File: src/rtl/nn_pkg.sv
// Shared constants for the fully-connected stages: widths, layer codes,
// per-layer sizes and the dense sequencer state encoding.
package nn_pkg;

  localparam int DATSIZE = 22;
  localparam int PARSIZE = 16;
  localparam int FPSHIFT = 14;
  localparam int ACCW    = 48;

  localparam logic [3:0] ST_IDLE   = 4'b0000;
  localparam logic [3:0] ST_DENSE2 = 4'b1000;
  localparam logic [3:0] ST_DENSE1 = 4'b1001;

  localparam int DENSE2_N_IN = 256;
  localparam int DENSE1_N_IN = 96;
  localparam int N_OUT       = 96;

  localparam logic [6:0] LAST_OUT = 7'(N_OUT - 1);

  typedef logic [2:0] dense_fsm_t;

  localparam dense_fsm_t S_IDLE  = 3'd0;
  localparam dense_fsm_t S_ISSUE = 3'd1;
  localparam dense_fsm_t S_DRAIN = 3'd2;
  localparam dense_fsm_t S_WRITE = 3'd3;
  localparam dense_fsm_t S_FIN   = 3'd4;

  function automatic logic layer_ok(input logic [3:0] sel);
    return (sel == ST_DENSE2) || (sel == ST_DENSE1);
  endfunction

  function automatic logic [7:0] last_in(input logic [3:0] sel);
    return (sel == ST_DENSE2) ? 8'(DENSE2_N_IN - 1) : 8'(DENSE1_N_IN - 1);
  endfunction

endpackage

File: src/rtl/dense_mac_acc.sv
// Accumulator for one output neuron plus the bias/rescale/narrow stage.
// Build option: DENSE_SAT_EN selects saturating narrowing instead of wrap.
module dense_mac_acc
  import nn_pkg::*;
(
  input  logic                      clk,
  input  logic                      rst_n,
  input  logic                      clr,
  input  logic                      en,
  input  logic signed [PARSIZE-1:0] w_data,
  input  logic signed [DATSIZE-1:0] act_data,
  input  logic signed [PARSIZE-1:0] b_data,
  output logic signed [DATSIZE-1:0] res_out
);

  logic signed [ACCW-1:0] acc;
  logic signed [ACCW-1:0] w_ext;
  logic signed [ACCW-1:0] a_ext;
  logic signed [ACCW-1:0] b_ext;
  logic signed [ACCW-1:0] prod;
  logic signed [ACCW-1:0] res;

  assign w_ext = ACCW'(w_data);
  assign a_ext = ACCW'(act_data);
  assign b_ext = ACCW'(b_data);
  assign prod  = w_ext * a_ext;

  // Clear wins so a new neuron never inherits the previous sum.
  always_ff @(posedge clk or negedge rst_n) begin
    if (!rst_n) begin
      acc <= '0;
    end else if (clr) begin
      acc <= '0;
    end else if (en) begin
      acc <= acc + prod;
    end
  end

  assign res = (acc >>> FPSHIFT) + b_ext;

`ifdef DENSE_SAT_EN
  localparam logic signed [DATSIZE-1:0] D_MAX = {1'b0, {(DATSIZE-1){1'b1}}};
  localparam logic signed [DATSIZE-1:0] D_MIN = {1'b1, {(DATSIZE-1){1'b0}}};

  always_comb begin
    res_out = res[DATSIZE-1:0];
    if (res > ACCW'(D_MAX)) begin
      res_out = D_MAX;
    end else if (res < ACCW'(D_MIN)) begin
      res_out = D_MIN;
    end
  end
`else
  assign res_out = DATSIZE'(res);
`endif

endmodule

File: src/rtl/dense_layer_engine.sv
// Sequencer for the dense stages: walks neurons and inputs, drives the
// parameter stores and activation buffer, writes one result per neuron.
module dense_layer_engine
  import nn_pkg::*;
(
  input  logic                      clk,
  input  logic                      rst_n,
  input  logic                      start,
  input  logic [3:0]                layer_sel,
  output logic [3:0]                state,
  output logic                      w_en,
  output logic [6:0]                read_o,
  output logic [7:0]                read_i,
  input  logic signed [PARSIZE-1:0] w_data,
  input  logic signed [PARSIZE-1:0] b_data,
  output logic [7:0]                act_addr,
  input  logic signed [DATSIZE-1:0] act_data,
  output logic                      out_we,
  output logic [6:0]                out_addr,
  output logic signed [DATSIZE-1:0] out_data,
  output logic                      busy,
  output logic                      done,
  output logic [2:0]                fsm_state
);

  dense_fsm_t fsm;
  logic [3:0] layer;
  logic       mac_en;
  logic       mac_clr;
  logic signed [DATSIZE-1:0] mac_res;

  // Store contract: w_data/act_data answer the address presented one cycle
  // earlier; b_data answers read_o combinationally, so read_o holds in WRITE.
  always_ff @(posedge clk or negedge rst_n) begin
    if (!rst_n) begin
      fsm    <= S_IDLE;
      layer  <= ST_IDLE;
      read_i <= '0;
      read_o <= '0;
      mac_en <= 1'b0;
    end else begin
      mac_en <= (fsm == S_ISSUE);
      case (fsm)
        S_IDLE: begin
          if (start) begin
            if (layer_ok(layer_sel)) begin
              layer  <= layer_sel;
              read_i <= '0;
              read_o <= '0;
              fsm    <= S_ISSUE;
            end else begin
              fsm <= S_FIN;
            end
          end
        end
        S_ISSUE: begin
          if (read_i == last_in(layer)) begin
            read_i <= '0;
            fsm    <= S_DRAIN;
          end else begin
            read_i <= read_i + 8'd1;
          end
        end
        S_DRAIN: fsm <= S_WRITE;
        S_WRITE: begin
          if (read_o == LAST_OUT) begin
            fsm <= S_FIN;
          end else begin
            read_o <= read_o + 7'd1;
            fsm    <= S_ISSUE;
          end
        end
        S_FIN: begin
          read_o <= '0;
          layer  <= ST_IDLE;
          fsm    <= S_IDLE;
        end
        default: fsm <= S_IDLE;
      endcase
    end
  end

  assign w_en      = (fsm == S_ISSUE);
  assign mac_clr   = w_en && (read_i == 8'd0);
  assign busy      = (fsm == S_ISSUE) || (fsm == S_DRAIN) || (fsm == S_WRITE);
  assign done      = (fsm == S_FIN);
  assign state     = busy ? layer : ST_IDLE;
  assign act_addr  = read_i;
  assign out_we    = (fsm == S_WRITE);
  assign out_addr  = read_o;
  assign out_data  = out_we ? mac_res : '0;
  assign fsm_state = fsm;

  dense_mac_acc u_mac (
    .clk      (clk),
    .rst_n    (rst_n),
    .clr      (mac_clr),
    .en       (mac_en),
    .w_data   (w_data),
    .act_data (act_data),
    .b_data   (b_data),
    .res_out  (mac_res)
  );

endmodule

File: config.mk
export PLATFORM = asap7
export DESIGN_NAME = dense_layer_engine
export DESIGN_NICKNAME = d
export VERILOG_FILES = /design/src/rtl/nn_pkg.sv /design/src/rtl/dense_mac_acc.sv /design/src/rtl/dense_layer_engine.sv
export SDC_FILE = /design/constraint.sdc
export NUM_CORES = 1
export LEC_CHECK = 0
export BUFFER_PORTS_ARGS = -buffer_cell BUFx2_ASAP7_75t_R
export CORE_ASPECT_RATIO = 0.9
export CORE_UTILIZATION = 45
export CORNER = BC
export CTS_CLUSTER_DIAMETER = 15
export DETAILED_ROUTE_END_ITERATION = 12
export PLACE_DENSITY = 0.66
export SLEW_MARGIN = 20
export SYNTH_ARGS = -nofsm -noshare
export SYNTH_HDL_FRONTEND = slang
export SYNTH_SLANG_ARGS = --single-unit
File: constraint.sdc
# times in ps, capacitances in fF
create_clock -name clk -period 870 [get_ports clk]
set_input_delay 217.5 -clock clk [delete_from_list [all_inputs] [get_ports clk]]
set_output_delay 217.5 -clock clk [all_outputs]
set_load 3 [all_outputs]
---- Yosys cells after proc, flatten, opt, wreduce, memory -nomap -nowiden ----
Cells that the tools add are included.
storage, ports and cells
  bits in registers ....................... 71
  latch bits .............................. 0
  memory bits (writable) .................. 0
  ROM bits ................................ 0
  bits of input ports ..................... 61
  output and inout bits ................... 63
  logic and storage cells ................. 59
  memories ................................ 0
cells by class
  $add $sub $neg .......................... 4
  $mul .................................... 1
  div/mod/pow operators ................... 0
  $lt $le $gt $ge ......................... 0
  equal/unequal tests ..................... 13
  shift operators ......................... 0
  muxes and demuxes ....................... 21
  bitwise gates (word level) .............. 0
  reduce and logical (&&, ||, !) cells .... 14
operators with widths
  operator                                                                number
  48-bit 2-to-1 mux                                                       2
  48-bit by 38-bit adder with 48-bit output                               1
  16-bit by 22-bit multiplier with 38-bit output                          1
  8-bit 2-to-1 mux                                                        4
  22-bit by 16-bit adder with 22-bit output                               1
  22-bit 2-to-1 mux                                                       1
  7-bit 2-to-1 mux                                                        3
  7-bit one-hot mux with 3 select lines                                   1
  8-bit one-hot mux with 2 select lines                                   1
  4-bit equality test (second input constant)                             3
  3-bit 2-to-1 mux                                                        4
  4-bit 2-to-1 mux                                                        3
  3-bit one-hot mux with 4 select lines                                   1
  8-bit by 1-bit adder with 8-bit output (second input constant)          1
  8-bit equality test                                                     1
  8-bit logical NOT                                                       1
  4-bit one-hot mux with 2 select lines                                   1
  7-bit by 1-bit adder with 7-bit output (second input constant)          1
  7-bit equality test (second input constant)                             1
  3-bit by 2-bit equality test with 1-bit output (second input constant)  2
  2-bit inequality test (second input constant)                           3
  3-bit AND reduction                                                     2
  2-bit nonzero test                                                      3
  4-bit AND reduction                                                     1
  8 further kinds                                                         10

---- Logic depth before layout (Yosys ltp) ----
Gate-level depths: netlist (run 1).
  word-level depth ........................ 5
  depth in mapped cells ................... 26
  mapped depth without buffers ............ 24

---- Hierarchy ----
From an unflattened synthesis (run 1), not the netlist that was laid out.
second synthesis, totals
  cells, all modules ...................... 2306
  area total of the unflattened synthesis .. 252.438 um^2
modules (own cells, without submodules)
  module              times used  cells an instance  area each (um^2)  sequential area each (um^2)
  dense_mac_acc       1           2125               229.635           13.647
  dense_layer_engine  1           181                22.803            8.719

---- Worst setup path after synthesis (run 1) ----
OpenSTA, ideal clock, no wires.
  path type ............................... input -> register
  start ................................... in w_data[1]
  end ..................................... reg u_mac.acc[35]
  setup time .............................. 14.9 ps
  arrival ................................. 813.6 ps
  required time ........................... 855.1 ps
  slack ................................... 41.5 ps
  stages on the path ...................... 25
  path buffers ............................ 3
  path through ............................ BUFx3 > BUFx2 > BUFx2 > NAND2x1 > FAx1 > FAx1 > INVx1 > FAx1 > INVx1 > FAx1 > INVx1 > FAx1 > INVx1 > FAx1 > XOR2x2 > AND2x2 > INVx1 > OA21x2 > OA21x2 > OR2x2 > AOI21x1 > AO221x1 > AO21x2 > OR3x1 > AND4x2
on the way
  longest elaborated chain between the ends .. 4
ends and longest elaborated chain
  element                                         line                      source
  from (decl)                                     dense_layer_engine.sv:14  input logic signed [PARSIZE-1:0] w_data,
  16-bit by 22-bit multiplier with 38-bit output  dense_mac_acc.sv:26       assign prod = w_ext * a_ext;
  48-bit by 38-bit adder with 48-bit output       dense_mac_acc.sv:35       acc <= acc + prod;
  48-bit 2-to-1 mux                               dense_mac_acc.sv:34       end else if (en) begin
  48-bit 2-to-1 mux                               dense_mac_acc.sv:32       end else if (clr) begin
  to (signal assigned)                            dense_mac_acc.sv:35
  to (decl)                                       dense_mac_acc.sv:16       logic signed [ACCW-1:0] acc;
No other way between the ends. The select of a mux whose other input is x is not followed.
A chain may end at the register's enable or synchronous reset.

---- Final worst setup path (run 1) ----
Ends and elaborated chain as after synthesis.

==> summary.md, run 1 <==
| Metric | Value |
|---|---|
| Worst hold path class | `flop to flop` |
| Initial Utilization | `45.3%` |
| Element type at the critical path start | `input port` |
| Iteration count of the initial detailed-routing pass | `4` |
| Least-Margin Pin Slew | `160 ps` |
| Floorplan die area | `662 sq um` |
| Worst R2R Setup Slack | `283 ps` |
| Sequential fraction of the synthesis area | `8.83%` |
| Critical path data arrival time | `842 ps` |
| Total number of nets in the final design | `2,846` |
| Hold Fails Final Rpt | `0` |
| Worst Min Path Start | `layer[3]$_DFFE_PN0P_` |
| Fin. max-slew vios | `0` |
| Detailed Place HPWL | `4680 microns` |
| Vias after detailed routing | `17,600` |
| Critical R2R Capture | `u_mac.acc[35]$_DFFE_PN0P_` |
| Critical path endpoint | `u_mac.acc[35]$_DFFE_PN0P_` |
| Data required, critical path | `896 ps` |
| Final setup violation count | `0` |
| Cell depth of the worst hold path | `1` |
| Diodes inserted | `0` |
| Async SR Flop Fraction | `100%` |
| CTS Buffer Depth | `2` |
| Max H-tree Level | `3` |
| Synth area leaders | `FAx1_ASAP7_75t_R (28%), INVx1_ASAP7_75t_R (12%), AND2x2_ASAP7_75t_R (11%)` |
| Highest Clock Rate | `1230 MHz` |
| Number of buffers added to fix hold violations after cts | `0` |
| CP Max Fanout | `16` |
| Die width | `27.0 microns` |
| Sum of M4 wire segment lengths after detailed routing | `520 microns` |
| Routed wire length per instance | `2.08 microns` |
| Detail Route M3 WL | `2820 microns` |
| Nature of the critical path endpoint | `flop` |
| Most used flip-flop cell after synthesis | `DFFASRHQNx1_ASAP7_75t_R` |
| Avg Inst Size Synth | `0.109 sq um` |
| Max_slew headroom | `50.0%` |
| Cts repair resizes | `0` |
| Master cell of the clock root buffer | `BUFx8_ASAP7_75t_R` |
| Reg clk slew, reported paths | `11 ps` |
| Insertion delay of the later-clocked pin in the worst-skew pair | `41 ps` |
| Result of the run | `completed` |
| Core region area | `559 sq um` |
| Synthesized cell area | `253 sq um` |
| Worst Reg-to-Reg Cells | `19` |
| Number of ports placed on the die boundary | `124` |
| Number of max-cap violations | `0` |
| Area after DPL | `263 sq um` |
| Final worst clock skew | `2.48 ps` |
| Top cells by instance count after synthesis | `INVx1_ASAP7_75t_R (677), FAx1_ASAP7_75t_R (351), AND2x2_ASAP7_75t_R (327)` |
| Number of global-route vias before repair | `17,600` |
| Post-CTS setup buffers | `0` |
| Instance count of the mapped netlist | `2,332` |
| Post-layout min period | `816 ps` |
| Y dimension of the die | `24.5 microns` |
| Layout overhead on the synthesized area | `5.07%` |
| GPL Wtd Cong | `0.611` |
| TritonCTS clock tree | `built` |
| Cell area after layout | `266 sq um` |
| CP Class | `input port to flop` |
| Crit Reg-Reg Startpoint | `u_mac.acc[6]$_DFFE_PN0P_` |
| Wirelength, routed | `5410 microns` |
| Std-Cell Rows | `83` |
| Share of final-layout standard cells stronger than drive strength 1 | `36.0%` |
| Most common cell in the synthesized netlist | `INVx1_ASAP7_75t_R` |
| Count of clock tree sinks | `59` |
| Fraction of synthesized cell area taken by the top area cell type | `28.3%` |
| Post-route M2 wirelength | `1930 microns` |
| Filler Cell Count | `2,940` |
| Pin count of the biggest net entering global routing | `60` |
| DR iter-0 viols | `333` |
| Number of routed nets with antenna violations | `0` |
| Cts bufs inserted | `9` |
| Fraction of the cycle the final worst path needs | `93.8%` |
| Final sum of negative setup slack | `0 ps` |
| Count of unresolved DRC violations after routing | `0` |
| Total global routing overflow | `0` |
| Overall Global Routing Usage | `10.3%` |
| Cell type with the largest total area after synthesis | `FAx1_ASAP7_75t_R` |
| #FFs+latches synth | `59` |
| Global-route wire length before repair | `8910 microns` |
| Vias per cell | `6.77` |
| Warnings, synthesis | `1` |
| CP Launch Point | `w_data[1]` |
| Count of buffers inserted at the top-level ports | `123` |
| Unrepaired setup endpoints after global routing | `false` |
| Distinct cell type count of the synthesized netlist | `42` |
[layout by cell type, fill, tap and decap left out, types with 19 or more instances in the layout]
| master | instances |
|---|---|
| INVx1_ASAP7_75t_R | 677 |
| FAx1_ASAP7_75t_R | 351 |
| AND2x2_ASAP7_75t_R | 327 |
| NAND2x1_ASAP7_75t_R | 125 |
| BUFx2_ASAP7_75t_R | 123 |
| XNOR2x2_ASAP7_75t_R | 119 |
| XOR2x2_ASAP7_75t_R | 67 |
| NOR2x1_ASAP7_75t_R | 61 |
| OA21x2_ASAP7_75t_R | 60 |
| DFFASRHQNx1_ASAP7_75t_R | 59 |
| TIEHIx1_ASAP7_75t_R | 59 |
| MAJx2_ASAP7_75t_R | 58 |
| AND3x1_ASAP7_75t_R | 57 |
| OR2x2_ASAP7_75t_R | 51 |
| AO21x1_ASAP7_75t_R | 46 |
| OR3x1_ASAP7_75t_R | 30 |
| BUFx3_ASAP7_75t_R | 22 |
| OA211x2_ASAP7_75t_R | 21 |
| OAI22x1_ASAP7_75t_R | 19 |
[worst min-delay path by stage]
| stage | to | slack [ps] |
|---|---|---|
| after global placement | layer[3]$_DFFE_PN0P_ | 38 |
| after floorplan | layer[3]$_DFFE_PN0P_ | 37 |
| after global routing | layer[3]$_DFFE_PN0P_ | 40 |
| after detailed placement | layer[3]$_DFFE_PN0P_ | 39 |
| final | layer[3]$_DFFE_PN0P_ | 39 |
| after CTS | layer[3]$_DFFE_PN0P_ | 39 |
[registers in the layout, summed over array words and instances (netlist names)]
register	cells
layer	4
act_addr	8
mac_en	1
fsm_state	3
out_addr	7
u_mac.acc	36
[per-stage QoR]
stage	hold slack, ps	instances	setup slack [ps]	util (%)
2_1_floorplan	37.1	2390	41.5	-
3_3_place_gp	38.4	2587	27.0	47.1
3_5_place_dp	38.7	2587	18.6	47.1
4_1_cts	39.0	2603	61.2	47.5
5_1_grt	40.5	2605	28.5	47.6
6_report	39.2	2605	54.3	47.6
[metal layers]
metal	global-route usage, %	vias up	share of wire (%)
M7	0	-	0
M4	1.73	123	9.6
M5	1.32	0	2.7
M1	-	6124	-
M3	22.2	1040	52
M2	24.6	10400	36
M6	0	0	0
[area by class of cell]
type	instances	area, sq um	area share [%]
multi-input combinational	1480	193	72.4
inverter	677	29.6	11.1
sequential	59	22.4	8.40
timing repair buffer	148	11.7	4.39
tap	166	4.84	1.82
tie	59	2.58	0.970
clock buffer	11	1.98	0.745
clock inverter	5	0.423	0.159
[critical path: stages]
cell	delay, ps
BUFx2_ASAP7_75t_R	31
NAND2x1_ASAP7_75t_R	24
FAx1_ASAP7_75t_R	87
XNOR2x2_ASAP7_75t_R	42
NOR2x1_ASAP7_75t_R	14
FAx1_ASAP7_75t_R	52
INVx1_ASAP7_75t_R	19
AND4x1_ASAP7_75t_R	26
OR2x2_ASAP7_75t_R	18
FAx1_ASAP7_75t_R	100
OR2x2_ASAP7_75t_R	36
AO21x1_ASAP7_75t_R	18
AO21x1_ASAP7_75t_R	15
OA211x2_ASAP7_75t_R	32
AOI21x1_ASAP7_75t_R	18
AO221x1_ASAP7_75t_R	28
AO21x2_ASAP7_75t_R	22
OR3x1_ASAP7_75t_R	13
AND4x2_ASAP7_75t_R	24
[cells by family (layout without fill, tap and decap cells)]
group                    count (synthesis)  in the layout  share of synthesized area, %
AO/OA/AOI/OAI                          198            198                          8.73
XOR/XNOR                               190            190                          12.1
adder cells (fa/ha/maj)                409            409                          31.3
buffers and inverters                  792            841                          15.1
flip-flops                              59             59                          8.83
other                                    1             59                        0.0173
AND/OR/NAND/NOR                        683            683                          24.0
Power of run 1 is not shown: default switching activity piles up to over one toggle a cycle in this logic, so the estimate is an artifact.
==> run 2: changes to the inputs <==
--- a/config.mk
+++ b/config.mk
@@ -5,6 +5,7 @@
 export SDC_FILE = /design/constraint.sdc
 export NUM_CORES = 1
 export LEC_CHECK = 0
+export ABC_AREA = 1
 export BUFFER_PORTS_ARGS = -buffer_cell BUFx2_ASAP7_75t_R
 export CORE_ASPECT_RATIO = 0.9
 export CORE_UTILIZATION = 45
==> run 2 against run 1 <==
Synthesized area is 0.40% lower. Count of clock-buffer cells in the layout is 1 higher. Die area down 0.38%. Routed wire length down 6.8%. Critical path depth is 3 higher. Non-clock buffer count shrank 17.
==> summary.md, run 2 <==
| Metric | Value |
|---|---|
| Worst R2R Setup Slack | `371 ps (was 283 ps)` |
| Global-route layer with the greatest usage | `M3 (was M2)` |
| Cell type with the largest total area after synthesis | `FAx1_ASAP7_75t_R (unchanged)` |
| Iteration count of the initial detailed-routing pass | `4 (unchanged)` |
| Routed wire length per instance | `1.91 microns (was 2.08 microns)` |
| Register ranked first by flip-flop count | `u_mac.acc (unchanged)` |
| Final worst clock skew | `4.23 ps (was 2.48 ps)` |
| Count of unresolved DRC violations after routing | `0 (unchanged)` |
| Fraction of M2 tracks used by global routing | `22.0% (was 24.6%)` |
| Insertion delay of the later-clocked pin in the worst-skew pair | `43 ps (was 41 ps)` |
| Cts repair resizes | `0 (unchanged)` |
| Critical R2R Capture | `u_mac.acc[35]$_DFFE_PN0P_ (unchanged)` |
| Final sum of negative setup slack | `0 ps (unchanged)` |
| Pin count of the biggest net entering global routing | `60 (unchanged)` |
| Total number of nets in the final design | `2,891 (was 2,846)` |
| Post-layout min period | `778 ps (was 816 ps)` |
| Reg clk slew, reported paths | `11 ps (about the same)` |
| CP Max Fanout | `13 (was 16)` |
| Avg Inst Size Synth | `0.106 sq um (was 0.109 sq um)` |
| Result of the run | `completed (unchanged)` |
| Detailed Place HPWL | `4470 microns (was 4680 microns)` |
| Fraction of the cycle the final worst path needs | `89.4% (was 93.8%)` |
| Critical path data arrival time | `803 ps (was 842 ps)` |
| Max H-tree Level | `3 (unchanged)` |
| Warnings, synthesis | `1 (unchanged)` |
| CP Class | `input port to flop (unchanged)` |
| Number of routed nets with antenna violations | `0 (unchanged)` |
| Number of max-cap violations | `0 (unchanged)` |
| Fin. max-slew vios | `0 (unchanged)` |
| Core region area | `551 sq um (was 559 sq um)` |
| #FFs+latches synth | `59 (unchanged)` |
| Number of global-route vias before repair | `17,800 (was 17,600)` |
| Layout overhead on the synthesized area | `4.93% (was 5.07%)` |
| Top cells by instance count after synthesis | `INVx1_ASAP7_75t_R (708), FAx1_ASAP7_75t_R (351), AND2x2_ASAP7_75t_R (350) (was INVx1_ASAP7_75t_R (677), FAx1_ASAP7_75t_R (351), AND2x2_ASAP7_75t_R (327))` |
| Count of clock tree sinks | `59 (unchanged)` |
| Global-route wire length before repair | `8550 microns (was 8910 microns)` |
| Y dimension of the die | `24.5 microns (about the same)` |
| Filler Cell Count | `3,024 (was 2,940)` |
| Critical path endpoint | `u_mac.acc[35]$_DFFE_PN0P_ (unchanged)` |
| Master cell of the clock root buffer | `BUFx8_ASAP7_75t_R (unchanged)` |
| Total global routing overflow | `0 (unchanged)` |
| Worst hold path class | `flop to flop (unchanged)` |
| Sum of M4 wire segment lengths after detailed routing | `338 microns (was 520 microns)` |
| Sequential fraction of the synthesis area | `8.87% (was 8.83%)` |
| Crit Reg-Reg Startpoint | `u_mac.acc[6]$_DFFE_PN0P_ (unchanged)` |
| Wirelength, routed | `5040 microns (was 5410 microns)` |
| DR iter-0 viols | `268 (was 333)` |
| Highest Clock Rate | `1290 MHz (was 1230 MHz)` |
| Commonest cells after routing, fill and taps aside | `INVx1_ASAP7_75t_R (708), FAx1_ASAP7_75t_R (351), AND2x2_ASAP7_75t_R (350), NAND2x1_ASAP7_75t_R (146), NOR2x1_ASAP7_75t_R (141) (was INVx1_ASAP7_75t_R (677), FAx1_ASAP7_75t_R (351), AND2x2_ASAP7_75t_R (327), NAND2x1_ASAP7_75t_R (125), BUFx2_ASAP7_75t_R (123))` |
| Number of ports placed on the die boundary | `124 (unchanged)` |
| Initial Utilization | `45.8% (was 45.3%)` |
| Die width | `27.0 microns (about the same)` |
| Max_slew headroom | `27.9% (was 50.0%)` |
| Most used flip-flop cell after synthesis | `DFFASRHQNx1_ASAP7_75t_R (unchanged)` |
| Data required, critical path | `895 ps (was 896 ps)` |
| GPL Wtd Cong | `0.606 (was 0.611)` |
| Fraction of M4 tracks used by global routing | `1.44% (was 1.73%)` |
| CTS Buffer Depth | `2 (unchanged)` |
| Detail Route M3 WL | `2770 microns (was 2820 microns)` |
| Most common cell after layout, fill and taps aside | `INVx1_ASAP7_75t_R (unchanged)` |
| Number of buffers added to fix hold violations after cts | `0 (unchanged)` |
| Synthesized cell area | `252 sq um (was 253 sq um)` |
| TritonCTS clock tree | `built (unchanged)` |
| Most common cell in the synthesized netlist | `INVx1_ASAP7_75t_R (unchanged)` |
| Fraction of synthesized cell area taken by the top area cell type | `28.4% (was 28.3%)` |
| Overall Global Routing Usage | `9.72% (was 10.3%)` |
| Unrepaired setup endpoints after global routing | `false (unchanged)` |
| Std-Cell Rows | `82 (was 83)` |
| Async SR Flop Fraction | `100% (unchanged)` |
| GR M3 Demand/Resource | `22.1% (was 22.2%)` |
| Share of final-layout standard cells stronger than drive strength 1 | `28.6% (was 36.0%)` |
| Hold Fails Final Rpt | `0 (unchanged)` |
| Floorplan die area | `659 sq um (was 662 sq um)` |
| Distinct cell type count of the synthesized netlist | `38 (was 42)` |
| Post-route M2 wirelength | `1810 microns (was 1930 microns)` |
| Least-Margin Pin Slew | `231 ps (was 160 ps)` |
| Cts bufs inserted | `9 (unchanged)` |
| CP Launch Point | `w_data[2] (was w_data[1])` |
| Post-CTS setup buffers | `0 (unchanged)` |
| Count of buffers inserted at the top-level ports | `123 (unchanged)` |
| Number of flip-flops in the largest register | `36 (unchanged)` |
| Final setup violation count | `0 (unchanged)` |
| Diodes inserted | `0 (unchanged)` |
| Worst Reg-to-Reg Cells | `19 (unchanged)` |
| Nature of the critical path endpoint | `flop (unchanged)` |
| Synth area leaders | `FAx1_ASAP7_75t_R (28%), INVx1_ASAP7_75t_R (12%), AND2x2_ASAP7_75t_R (12%) (was FAx1_ASAP7_75t_R (28%), INVx1_ASAP7_75t_R (12%), AND2x2_ASAP7_75t_R (11%))` |
| Element type at the critical path start | `input port (unchanged)` |
| Instance count of the mapped netlist | `2,372 (was 2,332)` |
| Vias after detailed routing | `17,400 (was 17,600)` |
| Vias per cell | `6.56 (was 6.77)` |
[run 2: cell count changes in the layout (fill, tap and decap cells not counted), moves of 33 or more]
cell | previous run | this run
AO21x1_ASAP7_75t_R | 46 | 99
OAI21x1_ASAP7_75t_R | 13 | 56
XOR2x2_ASAP7_75t_R | 67 | 133
NOR2x1_ASAP7_75t_R | 61 | 141
OA21x2_ASAP7_75t_R | 60 | 27
XNOR2x2_ASAP7_75t_R | 119 | 23
OR2x2_ASAP7_75t_R | 51 | 13
MAJx2_ASAP7_75t_R | 58 | 7
[run 2: kinds of logic after synthesis]
group                      after synthesis  share of synthesized area, %
and+or+nand+nor                        713                          25.1
buffers and inverters                  803                          15.1
AOI/OAI and AO/OA                      281                          12.1
other                                    1                        0.0173
adders and majority gates              358                          28.8
xor gates and xnor gates               157                          9.99
DFF                                     59                          8.87
[run 2: metal layers]
layer | vias to the layer above | part of all wire, %
M5 | 0 | 2.5
M7 | - | 0
M4 | 123 | 6.7
M1 | 6197 | -
M2 | 10200 | 36
M6 | 0 | 0
M3 | 831 | 55
[run 2: worst max-delay path, stage by stage]
cell and delay [ps]:
BUFx2_ASAP7_75t_R 22, NAND2x1_ASAP7_75t_R 28, FAx1_ASAP7_75t_R 94, XOR2x1_ASAP7_75t_R 43, INVx3_ASAP7_75t_R 16, NOR2x1_ASAP7_75t_R 16
FAx1_ASAP7_75t_R 46, INVx1_ASAP7_75t_R 18, AND3x1_ASAP7_75t_R 25, FAx1_ASAP7_75t_R 60, INVx1_ASAP7_75t_R 28, NOR2x2_ASAP7_75t_R 15
NOR2x1_ASAP7_75t_R 13, NOR2x1_ASAP7_75t_R 11, AOI21x1_ASAP7_75t_R 15, OAI21x1_ASAP7_75t_R 17, AOI21x1_ASAP7_75t_R 24, OAI21x1_ASAP7_75t_R 20
NAND2x1_ASAP7_75t_R 17, OAI21x1_ASAP7_75t_R 11, AND2x2_ASAP7_75t_R 18, OAI21x1_ASAP7_75t_R 8
[run 2: per-stage QoR]
stage	hold slack [ps]	instances	area [sq um]	util [%]	worst slack (ps)
floorplan	37.9	2430	255	-	90.0
global placement	39.2	2632	262	47.6	64.6
detailed placement	39.2	2632	262	47.6	57.6
CTS	39.8	2647	265	48.0	99.4
global route	41.5	2647	265	48.0	64.4
finish	40.3	2647	265	48.0	92.2
[run 2: cell type report]
type | count | area [sq um] | share of cell area, %
Clock inverter | 3 | 0.248 | 0.0936
Sequential cell | 59 | 22.4 | 8.45
Tap cell | 164 | 4.78 | 1.81
Timing Repair Buffer | 131 | 9.67 | 3.65
Inverter | 710 | 31.1 | 11.7
Clock buffer | 12 | 2.16 | 0.815
Tie cell | 59 | 2.58 | 0.975
Multi-Input combinational cell | 1509 | 192 | 72.5
[run 2: worst min-delay path by stage]
stage	from	end	cells past startpoint
after floorplan	u_mac.acc[25]$_DFFE_PN0P_	u_mac.acc[25]$_DFFE_PN0P_	1
after global placement	u_mac.acc[25]$_DFFE_PN0P_	u_mac.acc[25]$_DFFE_PN0P_	1
after detailed placement	u_mac.acc[25]$_DFFE_PN0P_	u_mac.acc[25]$_DFFE_PN0P_	1
after CTS	u_mac.acc[25]$_DFFE_PN0P_	u_mac.acc[25]$_DFFE_PN0P_	1
after global routing	u_mac.acc[25]$_DFFE_PN0P_	u_mac.acc[25]$_DFFE_PN0P_	1
final	u_mac.acc[25]$_DFFE_PN0P_	u_mac.acc[25]$_DFFE_PN0P_	1
Power of run 2 is left out for the same reason.
==> run 3: changes to the inputs <==
--- a/config.mk
+++ b/config.mk
@@ -7,12 +7,14 @@
 export LEC_CHECK = 0
 export ABC_AREA = 1
 export BUFFER_PORTS_ARGS = -buffer_cell BUFx2_ASAP7_75t_R
+export CELL_PAD_IN_SITES_DETAIL_PLACEMENT = 1
+export CELL_PAD_IN_SITES_GLOBAL_PLACEMENT = 1
 export CORE_ASPECT_RATIO = 0.9
 export CORE_UTILIZATION = 45
 export CORNER = BC
 export CTS_CLUSTER_DIAMETER = 15
 export DETAILED_ROUTE_END_ITERATION = 12
-export PLACE_DENSITY = 0.66
+export PLACE_DENSITY = 0.81
 export SLEW_MARGIN = 20
 export SYNTH_ARGS = -nofsm -noshare
 export SYNTH_HDL_FRONTEND = slang
==> run 3 against run 2 <==
Critical path depth did not move. Core utilization is 0.071 points higher. Die area is the same. Non-clock buffer count did not move. Cell area is 0.15% higher. Global-route usage increased by 0.93 points. Final cell count about the same. Clock skew is 1.4 ps lower. Sequential share of layout area about the same. Register-to-register slack gained 2 ps.
==> summary.md, run 3 (synthesis results as in run 2) <==
| Metric | Value |
|---|---|
| Register ranked first by flip-flop count | `u_mac.acc (unchanged)` |
| Least-Margin Pin Slew | `244 ps (was 231 ps)` |
| Pin count of the biggest net entering global routing | `60 (unchanged)` |
| Number of routed nets with antenna violations | `0 (unchanged)` |
| Diodes inserted | `0 (unchanged)` |
| CP Class | `input port to flop (unchanged)` |
| Most common cell after layout, fill and taps aside | `INVx1_ASAP7_75t_R (unchanged)` |
| DR iter-0 viols | `315 (was 268)` |
| Vias per cell | `6.59 (was 6.56)` |
| Critical-path cell list | `BUFx2 -> NAND2x1 -> FAx1 -> XOR2x1 -> INVx3 -> NOR2x1 -> FAx1 -> INVx1 -> AND3x1 -> FAx1 -> INVx1 -> NOR2x2 -> NOR2x1 -> NOR2x1 -> AOI21x1 -> OAI21x1 -> AOI21x1 -> OAI21x1 -> NAND2x1 -> OAI21x1 -> AND2x2 -> OAI21x1 (unchanged)` |
| TritonCTS clock tree | `built (unchanged)` |
| Final sum of negative setup slack | `0 ps (unchanged)` |
| Worst Reg-to-Reg Cells | `19 (unchanged)` |
| CP Max Fanout | `18 (was 13)` |
| Master cell of the clock root buffer | `BUFx8_ASAP7_75t_R (unchanged)` |
| Area after DPL | `262 sq um (about the same)` |
| Core region area | `551 sq um (unchanged)` |
| Worst R2R Setup Slack | `372 ps (was 371 ps)` |
| Standard cell with the maximum stage delay on the critical path | `FAx1_ASAP7_75t_R (unchanged)` |
| Detailed Place HPWL | `4890 microns (was 4470 microns)` |
| Worst Min Path Start | `u_mac.acc[25]$_DFFE_PN0P_ (unchanged)` |
| Cell mode on critical path | `OAI21x1_ASAP7_75t_R (unchanged)` |
| Layout overhead on the synthesized area | `5.09% (was 4.93%)` |
| Initial Utilization | `45.8% (unchanged)` |
| Worst hold path class | `flop to flop (unchanged)` |
| Number of non-filler instances in the completed layout | `2,648 (was 2,647)` |
| Die width | `27.0 microns (unchanged)` |
| Delay of the slowest critical-path stage | `94 ps (about the same)` |
| Data required, critical path | `896 ps (was 895 ps)` |
| GPL Wtd Cong | `0.596 (was 0.606)` |
| Cell family contributing the most delay on the critical path | `adder cells (unchanged)` |
| Critical path data arrival time | `799 ps (was 803 ps)` |
| Routed wire length per instance | `2.09 microns (was 1.91 microns)` |
| Hold Path Sink | `u_mac.acc[25]$_DFFE_PN0P_ (unchanged)` |
| Hold Fails Final Rpt | `0 (unchanged)` |
| Y dimension of the die | `24.5 microns (unchanged)` |
| Reg clk slew, reported paths | `11 ps (about the same)` |
| Count of clock tree sinks | `59 (unchanged)` |
| Highest Clock Rate | `1290 MHz (about the same)` |
| Cts repair resizes | `0 (unchanged)` |
| Count of buffers inserted at the top-level ports | `123 (unchanged)` |
| Crit path buf inv count | `4 (unchanged)` |
| Iteration count of the initial detailed-routing pass | `4 (unchanged)` |
| Commonest cells after routing, fill and taps aside | `INVx1_ASAP7_75t_R (708), FAx1_ASAP7_75t_R (351), AND2x2_ASAP7_75t_R (350), NAND2x1_ASAP7_75t_R (146), NOR2x1_ASAP7_75t_R (141) (unchanged)` |
| Post-CTS setup buffers | `0 (unchanged)` |
| Vias after detailed routing | `17,400 (about the same)` |
| Cts bufs inserted | `9 (unchanged)` |
| Unrepaired setup endpoints after global routing | `false (unchanged)` |
| Floorplan die area | `659 sq um (unchanged)` |
| Share of final-layout standard cells stronger than drive strength 1 | `28.7% (was 28.6%)` |
| Number of global-route vias before repair | `18,900 (was 17,800)` |
| Max H-tree Level | `3 (unchanged)` |
| Crit Reg-Reg Startpoint | `u_mac.acc[6]$_DFFE_PN0P_ (unchanged)` |
| Fraction of the cycle the final worst path needs | `88.8% (was 89.4%)` |
| Number of buffers added to fix hold violations after cts | `0 (unchanged)` |
| CP Launch Point | `w_data[1] (was w_data[2])` |
| Critical R2R Capture | `u_mac.acc[35]$_DFFE_PN0P_ (unchanged)` |
| Cell depth of the worst hold path | `1 (unchanged)` |
| Result of the run | `completed (unchanged)` |
| Final setup violation count | `0 (unchanged)` |
| Insertion delay of the later-clocked pin in the worst-skew pair | `42 ps (was 43 ps)` |
| Fin. max-slew vios | `0 (unchanged)` |
| Count of unresolved DRC violations after routing | `0 (unchanged)` |
| Element type at the critical path start | `input port (unchanged)` |
| Std-Cell Rows | `82 (unchanged)` |
| Final worst clock skew | `2.86 ps (was 4.23 ps)` |
| Number of ports placed on the die boundary | `124 (unchanged)` |
| Global-route wire length before repair | `9250 microns (was 8550 microns)` |
| Number of max-cap violations | `0 (unchanged)` |
| Cell area after layout | `265 sq um (about the same)` |
| Total global routing overflow | `0 (unchanged)` |
| Placed instance count | `2,632 (unchanged)` |
| Number of flip-flops in the largest register | `36 (unchanged)` |
| CTS Buffer Depth | `2 (unchanged)` |
| Final core area utilization | `48.1% (was 48.0%)` |
| Post-layout min period | `773 ps (was 778 ps)` |
| Overall Global Routing Usage | `10.7% (was 9.72%)` |
| Max_slew headroom | `23.8% (was 27.9%)` |
| Total number of nets in the final design | `2,891 (unchanged)` |
| Nature of the critical path endpoint | `flop (unchanged)` |
| Wirelength, routed | `5530 microns (was 5040 microns)` |
==> run 3: cell types whose count changed in the layout (fill, tap and decap cells not counted), sizes merged <==
| cell | change |
|---|---|
| BUF | +1 |
==> run 3: how the worst max path moves through the flow <==
stage | end | cells past startpoint
floorplan | u_mac.acc[35]$_DFFE_PN0P_ | 23
global placement | u_mac.acc[35]$_DFFE_PN0P_ | 22
detailed placement | u_mac.acc[35]$_DFFE_PN0P_ | 22
CTS | out_data[21] | 20
global route | u_mac.acc[35]$_DFFE_PN0P_ | 22
finish | u_mac.acc[35]$_DFFE_PN0P_ | 22
==> run 3: layout make-up <==
| class | count | area (sq um) |
|---|---|---|
| Tie cell | 59 | 2.58 |
| Timing Repair Buffer | 131 | 9.72 |
| Fill cell | 4073 | 286 |
| Tap cell | 164 | 4.78 |
| Clock inverter | 3 | 0.292 |
| Clock buffer | 13 | 2.45 |
| Sequential cell | 59 | 22.4 |
| Inverter | 710 | 31.1 |
| Multi-Input combinational cell | 1509 | 192 |
==> run 3: through the flow <==
step / setup WS, ps / hold WS, ps
finish: 97.4 / 40.4
global route: 74.0 / 40.4
CTS: 99.8 / 39.8
detailed placement: 56.7 / 39.4
global placement: 69.5 / 39.2
floorplan: 90.0 / 37.9
==> run 3: routing by layer <==
metal / wire [microns] / vias up / global-route usage [%]
M5: 144 / 0 / 1.44
M2: 1900 / 10300 / 23.2
M4: 364 / 126 / 1.38
M6: 0 / 0 / 0
M7: 0 / - / 0
M1: - / 6200 / -
M3: 3130 / 806 / 25.0
Power of run 3 is left out for the same reason.
